==> config.mk <==
export PLATFORM = asap7
export DESIGN_NAME = x_clk_div
export DESIGN_NICKNAME = d
export VERILOG_FILES = /design/src/rtl/x_clk_div.sv
export SDC_FILE = /design/constraint.sdc
export NUM_CORES = 1
export LEC_CHECK = 0
export ABC_CLOCK_PERIOD_IN_PS = 220
export BUFFER_PORTS_ARGS = -buffer_cell BUFx2_ASAP7_75t_R
export CAP_MARGIN = 20
export CORE_UTILIZATION = 45
export CORNER = BC
export CTS_CLUSTER_DIAMETER = 25
export DETAILED_ROUTE_END_ITERATION = 8
export PLACE_DENSITY = 0.76
export SYNTH_ARGS = -nofsm -noshare
export SYNTH_HDL_FRONTEND = slang
export SYNTH_SLANG_ARGS = --single-unit
==> constraint.sdc <==
# times in ps, capacitances in fF
create_clock -name i_clk -period 220 [get_ports i_clk]
set_input_delay 22 -clock i_clk [delete_from_list [all_inputs] [get_ports i_clk]]
set_output_delay 22 -clock i_clk [all_outputs]
set_load 10 [all_outputs]
==> src/rtl/x_clk_div.sv <==
// Multi-channel programmable clock-enable generator: per-channel tick and optional square wave.
// Define X_CLK_DIV_SQUARE_EN to build the o_clk square-wave outputs; otherwise o_clk is tied low.
module x_clk_div #(
  parameter int p_channels = 4,
  parameter int p_width    = 8,
  parameter int p_init_div = 4
) (
  input  logic                  i_clk,
  input  logic                  i_nrst,
  input  logic [p_channels-1:0] i_en,
  input  logic                  i_cfg_valid,
  output logic                  o_cfg_ready,
  input  logic [((p_channels > 1) ? $clog2(p_channels) : 1)-1:0] i_cfg_ch,
  input  logic [p_width-1:0]    i_cfg_div,
  output logic [p_channels-1:0] o_busy,
  output logic [p_channels-1:0] o_tick,
  output logic [p_channels-1:0] o_clk
);

  localparam int p_chw = (p_channels > 1) ? $clog2(p_channels) : 1;
  localparam logic [p_width-1:0] one_c = 1;
  localparam logic [p_width:0]   one_w = 1;

  logic xfer;

  // Channel numbers beyond p_channels see ready=1 and the request is dropped.
  always_comb begin
    o_cfg_ready = 1'b1;
    for (int c = 0; c < p_channels; c++) begin
      if (i_cfg_ch == p_chw'(c)) o_cfg_ready = ~o_busy[c];
    end
  end

  assign xfer = i_cfg_valid && o_cfg_ready;

  genvar c;
  generate
    for (c = 0; c < p_channels; c++) begin : g_ch
      logic [p_width-1:0] cnt_q;
      logic [p_width-1:0] div_q;
      logic [p_width-1:0] pend_div_q;
      logic               pend_q;
      logic               tick_q;
      logic               active;
      logic               wrap;
      logic               apply;
      logic               sel;
      logic [p_width-1:0] cnt_nxt;
      logic [p_width-1:0] div_nxt;

      assign active  = i_en[c] && (div_q != '0);
      assign wrap    = active && (cnt_q == (div_q - one_c));
      // Pending ratios land only on a period boundary or while idle.
      assign apply   = pend_q && (wrap || !active);
      assign sel     = xfer && (i_cfg_ch == p_chw'(c));
      assign cnt_nxt = (active && !wrap) ? (cnt_q + one_c) : '0;
      assign div_nxt = apply ? pend_div_q : div_q;

      always_ff @(posedge i_clk) begin
        if (!i_nrst) begin
          cnt_q      <= '0;
          div_q      <= p_width'(p_init_div);
          pend_div_q <= '0;
          pend_q     <= 1'b0;
          tick_q     <= 1'b0;
        end else begin
          cnt_q  <= cnt_nxt;
          div_q  <= div_nxt;
          tick_q <= wrap;
          // A transfer needs pend_q=0, so it never collides with an apply.
          if (sel) begin
            pend_q     <= 1'b1;
            pend_div_q <= i_cfg_div;
          end else if (apply) begin
            pend_q <= 1'b0;
          end
        end
      end

      assign o_tick[c] = tick_q;
      assign o_busy[c] = pend_q;

`ifdef X_CLK_DIV_SQUARE_EN
      logic [p_width:0] half;
      logic             clk_q;

      // Evaluated against the ratio that governs the next cycle; D=0 gives half=0.
      assign half = ({1'b0, div_nxt} + one_w) >> 1;

      always_ff @(posedge i_clk) begin
        if (!i_nrst) begin
          clk_q <= 1'b0;
        end else begin
          clk_q <= active && ({1'b0, cnt_nxt} < half);
        end
      end

      assign o_clk[c] = clk_q;
`else
      assign o_clk[c] = 1'b0;
`endif
    end
  endgenerate

endmodule

==> asap7_excerpts/config.mk <==
# Some lines of asap7/config.mk
# A value set with ?= is a default, which the design's own settings replace.
export DONT_USE_CELLS          = *x1p*_ASAP7* *xp*_ASAP7*
export DONT_USE_CELLS          += SDF* ICG*
export IO_PLACER_H             ?= M4
export IO_PLACER_V             ?= M5
export MIN_ROUTING_LAYER       ?= M2
export MIN_CLK_ROUTING_LAYER   ?= M4
export MAX_ROUTING_LAYER       ?= M7
==> asap7_excerpts/tech.lef <==
# Some lines of asap7/lef/asap7_tech_1x_201209.lef
LAYER M2
  TYPE ROUTING ;
  DIRECTION HORIZONTAL ;
  WIDTH 0.018 ;
  PITCH 0.045 0.036 ;
END M2
LAYER M3
  TYPE ROUTING ;
  DIRECTION VERTICAL ;
  PITCH 0.036 ;
  WIDTH 0.018 ;
END M3
LAYER M4
  TYPE ROUTING ;
  DIRECTION HORIZONTAL ;
  PITCH 0.048 ;
  WIDTH 0.024 ;
END M4
LAYER M5
  TYPE ROUTING ;
  DIRECTION VERTICAL ;
  PITCH 0.048 ;
  WIDTH 0.024 ;
END M5
LAYER M6
  TYPE ROUTING ;
  DIRECTION HORIZONTAL ;
  PITCH 0.064 ;
  WIDTH 0.032 ;
END M6
LAYER M7
  TYPE ROUTING ;
  DIRECTION VERTICAL ;
  PITCH 0.064 ;
  WIDTH 0.032 ;
  TYPE ROUTING ;
  DIRECTION VERTICAL ;
END M7
# Some lines of asap7/lef/asap7sc7p5t_28_R_1x_220121a.lef
SITE asap7sc7p5t
  CLASS CORE ;
  SIZE 0.054 BY 0.270 ;
END asap7sc7p5t
==> asap7_excerpts/setRC.tcl <==
# Some lines of asap7/setRC.tcl
# Resistance in kohm and capacitance in fF, per um of wire. Final timing uses extracted values instead.
set_layer_rc -layer M2 -resistance 4.62311E-02 -capacitance 1.84542E-01
set_layer_rc -layer M3 -resistance 3.63251E-02 -capacitance 1.53955E-01
set_layer_rc -layer M4 -resistance 2.03083E-02 -capacitance 1.89434E-01
set_layer_rc -layer M5 -resistance 1.93005E-02 -capacitance 1.71593E-01
set_layer_rc -layer M6 -resistance 1.18619E-02 -capacitance 1.76146E-01
set_layer_rc -layer M7 -resistance 1.25311E-02 -capacitance 1.47030E-01
set_wire_rc -signal -resistance 3.23151E-02 -capacitance 1.73323E-01
set_wire_rc -clock -resistance 5.13971E-02 -capacitance 1.44549E-01
==> asap7_excerpts/cells.lib <==
/* Excerpt of the cell library that the flow read, with its values unchanged. Cells: for some kinds
   of gate, the type with the most total area after synthesis of run 1. It also covers part of the
   worst setup path after synthesis of run 1. Delay tables are given for some arcs of that path, cut
   to the rows and columns near its slews and loads. Where several tables fit an arc's edges, the
   slowest sets its delay; tables that set no delay on this path are left out. Units and nominal
   conditions, the same in each file, are given once. Other cells, attributes and tables are
   omitted. */
/* asap7/lib/NLDM/asap7sc7p5t_AO_RVT_FF_nldm_211120.lib.gz */
library (asap7sc7p5t_AO_RVT_FF_nldm_211120) {
  delay_model : table_lookup;
  capacitive_load_unit (1,ff);
  leakage_power_unit : "1pW";
  time_unit : "1ps";
  voltage_unit : "1V";
  nom_temperature : 0;
  nom_voltage : 0.77;
  operating_conditions (PVT_0P77V_0C) {
    process : 1;
    temperature : 0;
    voltage : 0.77;
  }
  lu_table_template (delay_template_7x7_x1) {
    variable_1 : input_net_transition;
    variable_2 : total_output_net_capacitance;
  }
  cell (AO22x1_ASAP7_75t_R) {
    area : 0.13122;
    pin (Y) {
      direction : output;
      function : "(A1 * A2) + (B1 * B2)";
      timing () {
        related_pin : "B1";
        timing_sense : positive_unate;
        timing_type : combinational;
        when : "(!A1 * A2 * B2)";
        cell_fall (delay_template_7x7_x1) {
          index_1 ("5, 10, 20");
          index_2 ("0.72, 1.44");
          values ( \
            "17.9028, 20.2715", \
            "19.3033, 21.6672", \
            "22.463, 24.8038" \
          );
        }
      }
    }
    pin (A1) {
      direction : input;
      capacitance : 0.415121;
    }
    pin (A2) {
      direction : input;
      capacitance : 0.451093;
    }
    pin (B1) {
      direction : input;
      capacitance : 0.439486;
    }
    pin (B2) {
      direction : input;
      capacitance : 0.466129;
    }
  }
}
/* asap7/lib/NLDM/asap7sc7p5t_INVBUF_RVT_FF_nldm_220122.lib.gz */
library (asap7sc7p5t_INVBUF_RVT_FF_nldm_211120) {
  lu_table_template (delay_template_7x7_x1) {
    variable_1 : input_net_transition;
    variable_2 : total_output_net_capacitance;
  }
  cell (BUFx3_ASAP7_75t_R) {
    area : 0.08748;
    pin (Y) {
      direction : output;
      function : "A";
      timing () {
        related_pin : "A";
        timing_sense : positive_unate;
        timing_type : combinational;
        cell_fall (delay_template_7x7_x1) {
          index_1 ("5, 10");
          index_2 ("5.76, 11.52");
          values ( \
            "16.5021, 21.2998", \
            "18.1104, 22.91" \
          );
        }
      }
    }
    pin (A) {
      direction : input;
      capacitance : 0.693513;
    }
  }
}
/* asap7/lib/NLDM/asap7sc7p5t_OA_RVT_FF_nldm_211120.lib.gz */
library (asap7sc7p5t_OA_RVT_FF_nldm_211120) {
  lu_table_template (delay_template_7x7_x1) {
    variable_1 : input_net_transition;
    variable_2 : total_output_net_capacitance;
  }
  cell (OA211x2_ASAP7_75t_R) {
    area : 0.11664;
    leakage_power () {
      value : 109.87;
    }
    pin (Y) {
      direction : output;
      function : "(A1 * B * C) + (A2 * B * C)";
    }
    pin (A1) {
      direction : input;
      capacitance : 0.541166;
    }
    pin (A2) {
      direction : input;
      capacitance : 0.570419;
    }
    pin (B) {
      direction : input;
      capacitance : 0.437017;
    }
    pin (C) {
      direction : input;
      capacitance : 0.447261;
    }
  }
  cell (OA21x2_ASAP7_75t_R) {
    area : 0.10206;
    pin (Y) {
      direction : output;
      function : "(A1 * B) + (A2 * B)";
      timing () {
        related_pin : "B";
        timing_sense : positive_unate;
        timing_type : combinational;
        when : "(A1 * !A2)";
        cell_rise (delay_template_7x7_x1) {
          index_1 ("10, 20");
          index_2 ("1.44, 2.88");
          values ( \
            "17.1387, 19.688", \
            "18.9316, 21.4773" \
          );
        }
      }
    }
    pin (A1) {
      direction : input;
      capacitance : 0.618357;
    }
    pin (A2) {
      direction : input;
      capacitance : 0.64849;
    }
    pin (B) {
      direction : input;
      capacitance : 0.636321;
    }
  }
}
/* asap7/lib/NLDM/asap7sc7p5t_SIMPLE_RVT_FF_nldm_211120.lib.gz */
library (asap7sc7p5t_SIMPLE_RVT_FF_nldm_250407) {
  lu_table_template (delay_template_7x7) {
    variable_1 : input_net_transition;
    variable_2 : total_output_net_capacitance;
  }
  cell (AND2x2_ASAP7_75t_R) {
    area : 0.08748;
    pin (Y) {
      direction : output;
      function : "(A * B)";
      timing () {
        related_pin : "B";
        timing_sense : positive_unate;
        timing_type : combinational;
        cell_fall (delay_template_7x7) {
          index_1 ("5, 10");
          index_2 ("1.44, 2.88, 5.76");
          values ( \
            "13.9294, 16.1726, 19.993", \
            "15.5715, 17.8149, 21.6388" \
          );
        }
      }
    }
    pin (A) {
      direction : input;
      capacitance : 0.565527;
    }
    pin (B) {
      direction : input;
      capacitance : 0.577011;
    }
  }
  cell (AND3x1_ASAP7_75t_R) {
    area : 0.08748;
    cell_leakage_power : 64.4823;
    leakage_power () {
      value : 64.4823;
    }
    pin (Y) {
      direction : output;
      function : "(A * B * C)";
    }
    pin (A) {
      direction : input;
      capacitance : 0.653322;
    }
    pin (B) {
      direction : input;
      capacitance : 0.612447;
    }
    pin (C) {
      direction : input;
      capacitance : 0.645417;
    }
  }
  cell (NAND2x1_ASAP7_75t_R) {
    area : 0.08748;
    cell_leakage_power : 73.0228;
    leakage_power () {
      value : 73.0228;
    }
    pin (Y) {
      direction : output;
      function : "(!A) + (!B)";
    }
    pin (A) {
      direction : input;
      capacitance : 1.07898;
    }
    pin (B) {
      direction : input;
      capacitance : 1.08055;
    }
  }
  cell (NAND3x1_ASAP7_75t_R) {
    area : 0.16038;
    pin (Y) {
      direction : output;
      function : "(!A) + (!B) + (!C)";
      timing () {
        related_pin : "C";
        timing_sense : negative_unate;
        timing_type : combinational;
        cell_rise (delay_template_7x7) {
          index_1 ("5, 10");
          index_2 ("0.72, 1.44");
          values ( \
            "10.8829, 12.9302", \
            "12.5021, 14.5585" \
          );
        }
      }
    }
    pin (A) {
      direction : input;
      capacitance : 1.42068;
    }
    pin (B) {
      direction : input;
      capacitance : 1.38196;
    }
    pin (C) {
      direction : input;
      capacitance : 1.33341;
    }
  }
  cell (XNOR2x2_ASAP7_75t_R) {
    area : 0.16038;
    pin (Y) {
      direction : output;
      function : "(A * B) + (!A * !B)";
      timing () {
        related_pin : "A";
        timing_sense : negative_unate;
        timing_type : combinational;
        when : "!B";
        cell_fall (delay_template_7x7) {
          index_1 ("10, 20, 40");
          index_2 ("1.44, 2.88");
          values ( \
            "25.8455, 28.4222", \
            "28.2334, 30.7988", \
            "31.4746, 34.0404" \
          );
        }
      }
    }
    pin (A) {
      direction : input;
      capacitance : 1.08224;
    }
    pin (B) {
      direction : input;
      capacitance : 1.01434;
    }
  }
  cell (XOR2x2_ASAP7_75t_R) {
    area : 0.16038;
    cell_leakage_power : 157.72;
    leakage_power () {
      value : 157.72;
    }
    pin (Y) {
      direction : output;
      function : "(A * !B) + (!A * B)";
    }
    pin (A) {
      direction : input;
      capacitance : 0.995826;
    }
    pin (B) {
      direction : input;
      capacitance : 1.08174;
    }
  }
}
/* asap7/lib/NLDM/asap7sc7p5t_SEQ_RVT_FF_nldm_220123.lib */
library (asap7sc7p5t_SEQ_RVT_FF_nldm_220123) {
  lu_table_template (delay_template_7x7) {
    variable_1 : input_net_transition;
    variable_2 : total_output_net_capacitance;
  }
  cell (DFFHQNx1_ASAP7_75t_R) {
    area : 0.2916;
    leakage_power () {
      value : 150.698;
    }
    pin (QN) {
      direction : output;
      function : "IQN";
      timing () {
        related_pin : "CLK";
        timing_sense : non_unate;
        timing_type : rising_edge;
        cell_rise (delay_template_7x7) {
          index_1 ("5, 10");
          index_2 ("0.72, 1.44");
          values ( \
            "33.7549, 37.0862", \
            "35.3278, 38.6193" \
          );
        }
      }
    }
    pin (CLK) {
      direction : input;
      capacitance : 0.52201;
    }
    pin (D) {
      direction : input;
      capacitance : 0.62135;
    }
    ff (IQN,IQNN) {
      clocked_on : "CLK";
      next_state : "!D";
    }
  }
}
---- The excerpt's cells in the synthesized netlist of run 1 ----
cells by type
  library cell      count  area of all instances (µm²)
  DFFHQNx1          104    30.326
  OA211x2           58     6.765
  NAND2x1           70     6.124
  XOR2x2            23     3.689
  AND3x1            38     3.324
  XNOR2x2           20     3.208
  OA21x2            15     1.531
  AND2x2            16     1.400
  NAND3x1           6      0.962
  BUFx3             5      0.437
  AO22x1            3      0.394
  other types (26)  213    19.406
  total             571    77.566

---- Slew, load and delay along the worst setup path after synthesis of run 1 ----
OpenSTA, ideal clock, no wires.
start of the path
  path kind ............................... register to register
  launch clock arrival .................... 0.0 ps
arcs
  library cell  timing arc  transitions  input transition (ps)  fanout  output load (fF)  arc delay (ps)  arrival at the output (ps)
  DFFHQNx1      CLK->QN     rise->rise   0.0                    1       0.69              32.1            32.1
  BUFx3         A->Y        rise->rise   12.4                   7       5.94              18.5            50.5
  AND5x2        B->Y        rise->rise   15.1                   4       3.64              31.0            81.6
  AND3x1        C->Y        rise->rise   19.0                   3       2.74              25.5            107.1
  XNOR2x2       A->Y        rise->fall   20.8                   2       1.21              27.9            135.1
  AND2x2        B->Y        fall->fall   8.1                    1       0.43              13.4            148.4
  AO22x1        B1->Y       fall->fall   5.0                    1       0.69              17.8            166.2
  BUFx3         A->Y        fall->fall   8.3                    7       7.81              19.3            185.5
  BUFx6f        A->Y        fall->fall   16.0                   10      6.98              17.4            202.9
  NAND3x1       C->Y        fall->rise   9.5                    1       0.64              12.1            215.0
  OA21x2        B->Y        rise->rise   14.2                   1       0.62              16.4            231.5
at the end point
  data arrival time ....................... 231.5 ps
  data required time ...................... 205.0 ps
  slack ................................... -26.5 ps

==> results.txt, run 1 <==
For this run, the detailed router's first-pass iteration total came to 4. The fraction of post-synthesis cell area in the top cell type by area came out at 0.391. In this run, CTS created clock tree buffers numbering 9. The run gives 1360 microns as the total wirelength of the detailed-routed design. The timing startpoint of the critical path was g_ch[2].div_q[3].

The setup path with the least slack is of type reg2reg. Slack of the worst reg-to-reg path: -16 ps. The worst slew margin relative to its limit is 0.676.

The number of levels in the clock H-tree was 3. In the synthesized netlist the dominant register cell turns out to be DFFHQNx1_ASAP7_75t_R. Counting cells, the worst reg-to-reg path comes to 9. The M4 routing resource usage after global routing was 0.0269; the count of routing violations after the opening detailed-route iteration was 138. Setup violations remaining at the end of the flow were counted as 35. For the M3 routing resource usage after global routing, the log shows 0.157. For this run, the top clock speed supported by timing is 4.24 GHz. For the reported max-cap violation count, the log shows 0. The endpoint of the worst-slack reg-to-reg timing path was g_ch[2].div_q[0]. Clock skew on the completed layout was measured at 3.69 ps.

For the peak supply drop, the log shows 4820 uV. Reg-to-reg critical path startpoint: g_ch[2].div_q[3]. The warning count from the yosys run was 1. For the total negative setup slack, the log shows -210 ps. The maximum fanout count along the critical path was 5.

After detailed routing, the average wire length per cell comes to 1.78 microns. The final count of hold timing violations was 0. The startpoint identified for the worst hold timing path is i_en[3]. From bottom edge to top edge, the die measures 15.1 microns.

The largest area contributor in the synthesized netlist is DFFHQNx1_ASAP7_75t_R. Together, buffers and inverters on the worst path number 3. The tools report the cell count after synthesis as 571. The worst setup path is launched from a register.

In the final layout, the multi-input gates occupy 42.1 sq um. Count of antenna-violating nets left after detailed routing: 0. Non-filler instance count after layout: 764.

The logs give 270 ps for the required time of the critical path and 40 for the pin count of the biggest net entering global routing. The critical path ends at g_ch[2].div_q[0]. The number of max-slew violations in the final report was 0; the final period utilization was 1.07. The transition at the pin with the smallest max-transition slack is 104 ps, and the leakage component of the power is 62.7 nW. For this design, the slowest cell found on the critical path is DFFHQNx1_ASAP7_75t_R. The placed instances occupy a cell area of 85.2 sq um. Once layout is done, the placed cells without fillers occupy 89.9 sq um.

Routed via count divided by cell count: 6.77. The clock net in this run drives a total of 104 sinks. The relative area change from synthesis to final layout is 16.0%. The share of cells above drive strength 1 is 0.451.

Pin placement for this block handled 30 I/O pins. The number of buffers between clock root and the deepest sink was 2; the number of distinct library cells after synthesis was 37. In this run, placement finished with an instance count of 719. The synthesis-stage register bit count came out at 104. The critical path depth in cells was 9; the ratio of total power to cell area was 15300 nW/um^2.

The logs give 0.559 for the placer congestion estimate and 681 for the number of nets in the final layout. The global-route wire length before repair was 2260 microns. The arrival time of the worst setup path was 286 ps; the clock latency reported for the late side of the worst-skew pair was 51 ps. For the total area of sequential cells, the log shows 30.4 sq um. From left edge to right edge, the die measures 15.1 microns. STA classifies the critical path endpoint as a register.

Sorting the synthesized cells by how often they occur yields DFFHQNx1_ASAP7_75t_R, NAND2x1_ASAP7_75t_R, OA211x2_ASAP7_75t_R. Setup repair after global routing could not meet its margin everywhere. The run gives 0.0748 as the all-layer global routing usage. For the via count of the first global-routing pass, the log shows 4998.

In the post-synthesis netlist, the cell with the most instances is DFFHQNx1_ASAP7_75t_R. TritonCTS built the clock tree. Share of the yosys chip area belonging to registers: 0.391. Once detailed placement completed, the half-perimeter wirelength came to 987 microns. Traced cell by cell, the critical path runs through AND4x2, AND4x2, BUFx3, AO21x1, INVx1, OA31x2, BUFx3, OR3x1, OA211x2. The M2 demand-to-capacity share in global routing is 0.163. The average cell area after synthesis was 0.136 sq um; the async set-or-reset flop fraction in the synthesized netlist was 0. By area the synthesized netlist is led by DFFHQNx1_ASAP7_75t_R, OA211x2_ASAP7_75t_R, NAND2x1_ASAP7_75t_R. The flow ran to the end, but the final reports show violations.

During placement, the flow inserted port buffers numbering 25. The maximum single-stage delay on the critical path works out to 42 ps. For this run the aggregate overflow at the end of global routing stands at 0. The tree is rooted in a BUFx4_ASAP7_75t_R. The worst hold path belongs to the class in2reg. The antenna diode count came out at 0.

The post-layout minimum cycle time works out to 236 ps. After clock tree synthesis, the clock-pin slew on the worst setup and hold paths is 22 ps. The layout has 757 filler cells. Summing every instance area after synthesis gives 77.6 sq um.

The total core area was 169 sq um. The effective utilization at floorplan was 0.458; the residual DRC count was 0. The most used routing layer was M2. The detailed router placed 5172 vias in this run. Kind of cell adding the most delay to the critical path: simple AND/OR/NAND/NOR gates. The setup slack after layout came out at -15.6 ps.

The checks that failed: setup timing. The run gives 229 sq um as the die area. The floorplan has 48 rows.
==> sequential cells by signal, indices dropped and copies added (netlist names) <==
name,flops
g_ch.cnt_q,32
g_ch.pend_div_q,32
g_ch.div_q,32
g_ch.pend_q,4
g_ch.tick_q,4
==> through the flow <==
stage           util  power [mW]  hold WS, ps  worst slack [ps]
2_1_floorplan      -       0.958         24.8             -23.6
3_3_place_gp   0.503       0.990         38.8             -13.5
3_5_place_dp   0.503       0.994         38.5             -18.0
4_1_cts        0.530        1.38         4.11             -12.1
5_1_grt        0.531        1.41         4.02             -20.0
6_report       0.531        1.37         5.80             -15.6
==> area by class of cell <==
class,count,share of cell area
Multi-Input combinational cell,369,0.468
Tie cell,4,0.00195
Sequential cell,104,0.338
Tap cell,96,0.0311
Timing Repair Buffer,120,0.116
Clock inverter,2,0.00195
Inverter,56,0.0272
Clock buffer,13,0.0157
==> metal layers <==
metal | part of all wire | wire (microns)
M2 | 0.39 | 529
M3 | 0.52 | 703
M4 | 0.073 | 99
M5 | 0.019 | 26
M6 | 0 | 0
M7 | 0 | 0
==> kinds of logic (layout without fill, tap and decap cells) <==
kind of cell | count (synthesis) | after routing | share of synthesized area
other | 1 | 4 | 0.000564
and+or+nand+nor | 204 | 204 | 0.251
xor gates and xnor gates | 45 | 45 | 0.0934
buffers and inverters | 98 | 191 | 0.0767
DFF | 104 | 104 | 0.391
AOI/OAI and AO/OA | 119 | 120 | 0.188
==> power breakdown <==
| group | leakage (nW) | total, mW | switching [mW] | internal, mW |
|---|---|---|---|---|
| clock network | 1.22 | 0.392 | 0.234 | 0.157 |
| registers | 17.0 | 0.764 | 0.0237 | 0.741 |
| logic | 44.4 | 0.219 | 0.105 | 0.114 |
==> worst register-to-register path, stage delays in order, from the launching register on <==
cell                  delay, ps
DFFHQNx1_ASAP7_75t_R         42
AND4x2_ASAP7_75t_R           34
AND4x2_ASAP7_75t_R           32
BUFx3_ASAP7_75t_R            16
AO21x1_ASAP7_75t_R           14
INVx1_ASAP7_75t_R             8
OA31x2_ASAP7_75t_R           29
BUFx3_ASAP7_75t_R            19
OR3x1_ASAP7_75t_R            20
OA211x2_ASAP7_75t_R          25
==> worst min path at each step <==
| stage | to | slack, ps | cells after the start |
|---|---|---|---|
| after floorplan | g_ch[2].tick_q | 25 | 1 |
| after global placement | g_ch[2].tick_q | 39 | 2 |
| after detailed placement | g_ch[2].tick_q | 38 | 2 |
| after CTS | g_ch[3].tick_q | 4 | 5 |
| after global routing | g_ch[3].tick_q | 4 | 5 |
| final | g_ch[3].tick_q | 6 | 5 |
==> placed cells by master, fill, tap and decap left out, drive strengths merged <==
cell type  count
AND4          12
XNOR2         22
AO221          1
BUF          133
AOI211        16
OR4            5
NOR2           8
NOR3           3
AOI22          1
INV           58
OR2           12
AO21          11
AND2          17
NAND2         70
OA31           2
AND3          38
OA211         58
NAND3          6
AOI221         1
AND5           6
OA21          15
AO32           1
XOR2          23
TIELO          4
AO22           3
AOI21          3
OAI21          8
OR3           27
DFFHQN       104
==> timing repair <==
action	CTS	global route
pin swaps	17	41
resized for setup	6	3
setup buffers	17	1
hold buffers	11	0
endpoints found under the setup margin	59	57
hold endpoints to repair	33	0
gates cloned	1	0
No activity file was read; power rests on OpenSTA's default activity.
==> inputs of run 2 (changes only) <==
--- a/config.mk
+++ b/config.mk
@@ -8,11 +8,11 @@
 export ABC_CLOCK_PERIOD_IN_PS = 220
 export BUFFER_PORTS_ARGS = -buffer_cell BUFx2_ASAP7_75t_R
 export CAP_MARGIN = 20
-export CORE_UTILIZATION = 45
+export CORE_UTILIZATION = 40
 export CORNER = BC
 export CTS_CLUSTER_DIAMETER = 25
 export DETAILED_ROUTE_END_ITERATION = 8
-export PLACE_DENSITY = 0.76
+export PLACE_DENSITY = 0.7
 export SYNTH_ARGS = -nofsm -noshare
 export SYNTH_HDL_FRONTEND = slang
 export SYNTH_SLANG_ARGS = --single-unit
==> constraint.sdc (replaced) <==
# times in ps, capacitances in fF
create_clock -name i_clk -period 220 [get_ports i_clk]
set_input_delay 22 -clock i_clk [delete_from_list [all_inputs] [get_ports i_clk]]
set_output_delay 22 -clock i_clk [all_outputs]
set_load 5 [all_outputs]
==> run 2 against run 1 <==
Largest cell class unchanged. Sequential power is essentially flat. Non-clock buffer count shrank 4. Die area is 11% higher. Utilization fell by 5.5 points. Setup slack lost 0.083 ps. Largest power group unchanged. Combinational power about the same. The run still ends with setup timing unresolved. Fmax barely moved. Via count decreased by 0.29%. Critical endpoint is now g_ch[2].div_q[1]. Final cell count grew 0.65%. Clock skew rose by 0.25 ps. Count of clock-buffer cells in the layout increased by 2. Global-route usage fell by 0.95 points.
==> results.txt, run 2 (synthesis gave the netlist of run 1 again) <==
The flow ran to the end, but the final reports show violations. The checks that failed: setup timing. Path class of the lowest-slack min-delay path: in2reg.

The total global routing overflow came out at 0. The final layout contains 680 nets. For this design the ratio of total power to cell area is 16300 nW/um^2.

The sum of buffers and inverters on the critical path was 2. The final period utilization is 1.07, and the total of buffers placed on input and output ports is 25. The wire-length estimate of the detail-placed layout is 965 microns.

The tools report the count of vias placed by the detailed router as 5157. The tools report the endpoint of the worst-slack reg-to-reg timing path as g_ch[2].div_q[1]. All-layer global routing usage: 0.0652.

The total area of sequential cells was 30.4 sq um; the number of buffers between clock root and the deepest sink was 2. The tools report the die area as 254 sq um. In this run the number of cells on the critical path is 8. The count of routing violations after the opening detailed-route iteration is 106, and the final cell utilization of the core is 0.477.

The logs give 268 ps for the required time of the critical path and 879 for the filler cell count. The run gives 4913 as the via count of the first global-routing pass. At the pin with the least slew margin, the transition time is 105 ps. Measured along the y axis, the die boundary spans 15.9 microns. The signal on the critical path passes through AND4x2, BUFx3, AND5x1, NOR3x1, OA31x2, BUFx6f, OR3x1, OA211x2. The final design instance area without fill was 91.1 sq um.

In this run the cell area measured after placement is 85.4 sq um. The effective utilization at floorplan is 0.406, and the routed length per instance is 1.76 microns. In the final layout, the multi-input gates occupy 42.9 sq um. The library cell used most frequently in the layout, excluding fill and tap cells, is DFFHQNx1_ASAP7_75t_R.

The maximum fanout count along the critical path is 6, and the share of power burned in registers is 0.515. TritonCTS built the clock tree. The number of cells in the design after placement is 725, and the antenna diode count is 0.

The worst clock skew on the final layout is 3.94 ps, and the number of max-slew violations in the final report is 0. The I/O pin count is 30, and the clock network fraction of total power is 0.339. The fraction of power spent switching nets works out to 0.243.

The worst setup path category is reg2reg. From synthesis to final layout, the design area changed by 17.4%. The tools report the worst slew margin relative to its limit as 0.672.

The non-filler instance count after layout came out at 769. The type of element launching the critical path is a register. Internal power: 1.12 mW. Clock-pin slew was measured on the worst setup and hold paths at 24 ps.

On the final layout, the worst hold slack is 7.05 ps. The total CTS buffers was 9. In this run the worst setup path begins at g_ch[2].div_q[3]. After floorplanning, the core was sized to cover 191 sq um.

Kind of cell adding the most delay to the critical path: simple AND/OR/NAND/NOR gates. The run gives -16 ps as the slack of the worst reg-to-reg path. Total wirelength of the detailed-routed design: 1350 microns. The tools report the endpoint of the most critical setup path as g_ch[2].div_q[1]. The count of antenna-violating nets left after detailed routing is 0, and the power share of the combinational group is 0.146. The tools report the placer congestion estimate as 0.550. The logs give 0.361 mW for the total net switching power and 3 for the number of levels in the clock H-tree. For this run, the top clock speed supported by timing is 4.24 GHz. Data arrives at the worst endpoint at 284 ps.

The logs give 0 for the final count of hold timing violations and 63.9 nW for the leakage component of the power. The peak supply drop was 6010 uV. The tool flagged a number of max-cap violations equal to 0. Setup violations remaining at the end of the flow were counted as 39. The share of cells above drive strength 1 works out to 0.453. The largest single stage delay on the critical path is 42 ps. The tools report the detailed-routing iteration count for the pre-antenna-repair pass as 4. The number of cells on the worst reg-to-reg path is 8.

In the routed design, unresolved DRC markers number 0. The tree is rooted in a BUFx4_ASAP7_75t_R. The die is 15.9 microns wide. The run gives 36 as the pin count of the biggest net entering global routing. Before CTS, the worst setup slack after placement is -16.8 ps. After detailed routing, the number of vias per cell comes to 6.71. For the worst-skew pair, the clock arrives at the later sink with an insertion delay of 50 ps. The master of the slowest instance on the critical path is DFFHQNx1_ASAP7_75t_R. STA classifies the critical path endpoint as a register.

The logs give -15.7 ps for the setup slack after layout and 2160 microns for the global-route wire length before repair. The top cell types in the final layout, fill and taps aside, are DFFHQNx1_ASAP7_75t_R, BUFx3_ASAP7_75t_R, NAND2x1_ASAP7_75t_R, OA211x2_ASAP7_75t_R, INVx1_ASAP7_75t_R. The startpoint identified for the worst register-to-register timing path is g_ch[2].div_q[3]. Setup repair after global routing could not meet its margin everywhere.

The post-layout minimum cycle time is 236 ps, and the total negative setup slack is -242 ps. The design draws 1.48 mW. The number of sinks handled by clock tree synthesis was 104; the number of core rows was 51.

In the final layout, the registers with the most flip-flops are g_ch.cnt_q (32), g_ch.div_q (32), g_ch.pend_div_q (32).
run 2: changes by cell type in the layout (fill, tap and decap cells not counted), sizes merged:
cell,change
BUF,-2
OA211,+1
INV,-2
AO22,+1
OA31,-1
OA21,+1
AND3,+1
run 2: per-layer routing:
| metal | track usage | up-vias | wire, microns |
|---|---|---|---|
| M7 | 0 | - | 0 |
| M6 | 0 | 0 | 0 |
| M5 | 0.0157 | 0 | 26 |
| M4 | 0.0215 | 27 | 102 |
| M3 | 0.134 | 192 | 680 |
| M2 | 0.146 | 2806 | 540 |
| M1 | - | 2132 | - |
run 2: cell type report:
cell class,count,area share
Clock buffer,15,0.0247
Tap cell,102,0.0327
Timing Repair Buffer,116,0.110
Multi-Input combinational cell,372,0.471
Tie cell,4,0.00192
Sequential cell,104,0.333
Inverter,56,0.0269
run 2: worst min path at each step:
stage / cells past startpoint / end / from
floorplan: 1 / g_ch[2].tick_q / i_en[2]
global placement: 2 / g_ch[2].tick_q / i_en[2]
finish: 3 / g_ch[1].pend_div_q[7] / i_cfg_div[7]
global route: 3 / g_ch[0].pend_div_q[4] / i_cfg_div[4]
detailed placement: 2 / g_ch[2].tick_q / i_en[2]
CTS: 3 / g_ch[0].pend_div_q[4] / i_cfg_div[4]
run 2: power groups by stage:
stage	Combinational, mW	Clock (mW)	Sequential, mW
after floorplan	0.161	0	0.791
after global placement	0.193	0	0.792
after detailed placement	0.195	0	0.792
after CTS	0.207	0.507	0.763
after global routing	0.225	0.528	0.765
final	0.216	0.503	0.763
run 2: worst reg2reg max path: cells and delay by family (launching register included):
family | cells | stage delay, ps
AND/OR/NAND/NOR | 4 | 103
AO/OA/AOI/OAI | 2 | 52
buffers and inverters | 2 | 38
flip-flops | 1 | 42
run 2: what timing repair did:
action	CTS	global route
pin swaps	33	22
hold buffers	11	0
cloned	1	3
endpoints found under the hold margin	33	0
setup endpoints to repair	53	55
gates resized for setup	10	6
setup buffers	10	5
==> inputs of run 3 (changes only) <==
--- a/config.mk
+++ b/config.mk
@@ -6,13 +6,13 @@
 export NUM_CORES = 1
 export LEC_CHECK = 0
 export ABC_CLOCK_PERIOD_IN_PS = 220
-export BUFFER_PORTS_ARGS = -buffer_cell BUFx2_ASAP7_75t_R
 export CAP_MARGIN = 20
 export CORE_UTILIZATION = 40
 export CORNER = BC
 export CTS_CLUSTER_DIAMETER = 25
 export DETAILED_ROUTE_END_ITERATION = 8
-export PLACE_DENSITY = 0.7
+export DONT_BUFFER_PORTS = 1
+export PLACE_DENSITY = 0.69
 export SYNTH_ARGS = -nofsm -noshare
 export SYNTH_HDL_FRONTEND = slang
 export SYNTH_SLANG_ARGS = --single-unit
==> run 3 against run 2 <==
The flow finishes with violations (hold timing, setup timing). Critical path type unchanged. Clock skew up 0.88 ps. Combinational power about the same. Count of clock-buffer cells in the layout down 5. First-iteration DRC count up 58%. Flip-flop and latch count unchanged. Register-to-register slack better by 6 ps. Total power down 3.1%.
==> results.txt, run 3 (synthesis gave the netlist of run 1 again) <==
The flow ran to the end, but the final reports show violations. The final reports fail on hold timing, setup timing. Setup repair after global routing could not meet its margin everywhere.

Dividing the detail-routed via count by the number of cells gives 6.66. The number of buffers between clock root and the deepest sink is 2. Based on the critical path, the design can be clocked at up to 4.36 GHz. For this run, the detailed router's first-pass iteration total came to 4. The count of routing violations after the opening detailed-route iteration was 167; the leakage component of the power was 65.6 nW.

The logs give 0.547 for the placer congestion estimate and 978 microns for the half-perimeter wire length after detailed placement. The tool flagged a number of max-cap violations equal to 0. The x dimension of the die is 15.9 microns, and the routed length per instance is 1.75 microns. Between clock sinks in the finished design, the worst skew comes to 4.81 ps. The region available for standard cell placement spans 191 sq um. The final total power was 1.44 mW.

The post-layout minimum cycle time is 229 ps, and the antenna diode count is 0. The tools report the routed wire length on M3 as 726 microns. For this run the aggregate overflow at the end of global routing stands at 0.

Buffers inserted to repair hold after CTS numbered 59. The tools report the kind of end point of the critical path as a register. Measured along the y axis, the die boundary spans 15.9 microns.

Detailed routing inserted a total of 5317 vias. The arrival time of the worst setup path came out at 275 ps. After routing the design area is 93.1 sq um. The final count of hold timing violations is 9. Setup total negative slack on the finished layout was measured at -234 ps.

30 I/O pins were placed. The ratio of total power to cell area was 15400 nW/um^2; the number of core rows was 51. Along the worst path, the maximum fanout reaches 5. The first global-routing pass estimated 2320 microns of wire. The detailed router put a total of 528 microns of wire on M2.

The tools report the library cell used as clock root buffer as BUFx4_ASAP7_75t_R. The logs give 5115 for the via count of the first global-routing pass and 4940 uV for the peak supply drop. The critical path is of the reg2reg type.

The number of cells in the design after placement is 706. The number of max-slew violations in the final report is 0, and the setup slack after layout is -9.48 ps. The share of cells above drive strength 1 was 0.474. The relative area change from synthesis to final layout works out to 20.1%. Buffers inserted during clock tree synthesis total 9. The total wirelength of the detailed-routed design is 1400 microns.

The pin count of the biggest net entering global routing came out at 67. The hold slack is -14.1 ps, and the final period utilization is 1.04. The final layout contains 708 nets. The final count of negative-setup-slack endpoints is 44, and the clock latency reported for the late side of the worst-skew pair is 53 ps.

TritonCTS built the clock tree. The leading cell type in the layout, fill and taps excluded was DFFHQNx1_ASAP7_75t_R. For this design, the sink count on the clock tree is 104.

The run gives 0.487 as the final cell utilization of the core. STA classifies the critical path startpoint as a register. For the total length of routed M4 wires, the log shows 120 microns. The H-tree generated during clock tree synthesis spans 3 levels.

The path class of the lowest-slack min-delay path is in2reg. In the layout the commonest cells are DFFHQNx1_ASAP7_75t_R, BUFx3_ASAP7_75t_R, NAND2x1_ASAP7_75t_R, OA211x2_ASAP7_75t_R, BUFx2_ASAP7_75t_R. The effective utilization at floorplan is 0.406. Buffers placed on the I/O ports in this run total 0.

The tools report the required time of the critical path as 266 ps. Transition at the pin with the smallest max-transition slack: 106 ps. In the final layout, the registers with the most flip-flops are g_ch.cnt_q (32), g_ch.div_q (32), g_ch.pend_div_q (32). The non-filler instance count after layout is 798.

The run gives 0 as the count of antenna-violating nets left after detailed routing. The die area is 254 sq um. The all-layer global routing usage is 0.0709. The logs give 84.1 sq um for the cell area reported after detailed placement and -18.5 ps for the post-placement worst setup slack. Clock-pin slew was measured on the worst setup and hold paths at 25 ps.

The worst slew margin relative to its limit is 0.668, and the residual DRC count is 0.
==> run 3: worst max-delay path, stage by stage (launching register included) <==
cell                  delay (ps)
DFFHQNx2_ASAP7_75t_R          52
AND5x2_ASAP7_75t_R            35
XNOR2x2_ASAP7_75t_R           27
OR3x1_ASAP7_75t_R             22
AOI221x1_ASAP7_75t_R          22
BUFx3_ASAP7_75t_R             19
AND4x1_ASAP7_75t_R            22
BUFx3_ASAP7_75t_R             13
BUFx3_ASAP7_75t_R             11
==> run 3: area by class of cell <==
class / count / area, sq um
timing repair buffer: 145 / 12.3
sequential: 104 / 30.4
fill: 867 / 98.0
multi-input combinational: 371 / 42.5
clock inverter: 6 / 1.18
clock buffer: 10 / 1.15
tie: 4 / 0.175
tap: 102 / 2.97
inverter: 56 / 2.45
==> run 3: path summary, 6_finish.rpt <==
path	endpoint	start	depth (start not counted)	slack [ps]
max	g_ch[3].tick_q	g_ch[3].div_q[2]	8	-9
min	g_ch[1].pend_q	i_nrst	1	-14
max reg2reg	g_ch[3].tick_q	g_ch[3].div_q[2]	8	-9
min reg2reg	g_ch[1].div_q[7]	g_ch[1].pend_div_q[7]	1	42
==> run 3: routing by layer <==
metal,global-route usage,vias up,part of all wire
M1,-,2187,-
M4,0.0301,19,0.086
M3,0.147,179,0.52
M7,0,-,0
M2,0.154,2928,0.38
M5,0.0126,2,0.017
M6,0,2,0
==> run 3: where the power goes <==
group | total, mW | switching (mW) | internal [mW]
logic | 0.218 | 0.0960 | 0.122
registers | 0.763 | 0.0227 | 0.741
clock network | 0.455 | 0.293 | 0.162
total | 1.44 | 0.412 | 1.03
==> run 3: repair_timing <==
item	in CTS	in global routing
setup buffers	10	4
gates cloned	3	0
gates resized for setup	7	7
pin swaps	28	27
setup endpoints to repair	55	61
hold endpoints to repair	78	33
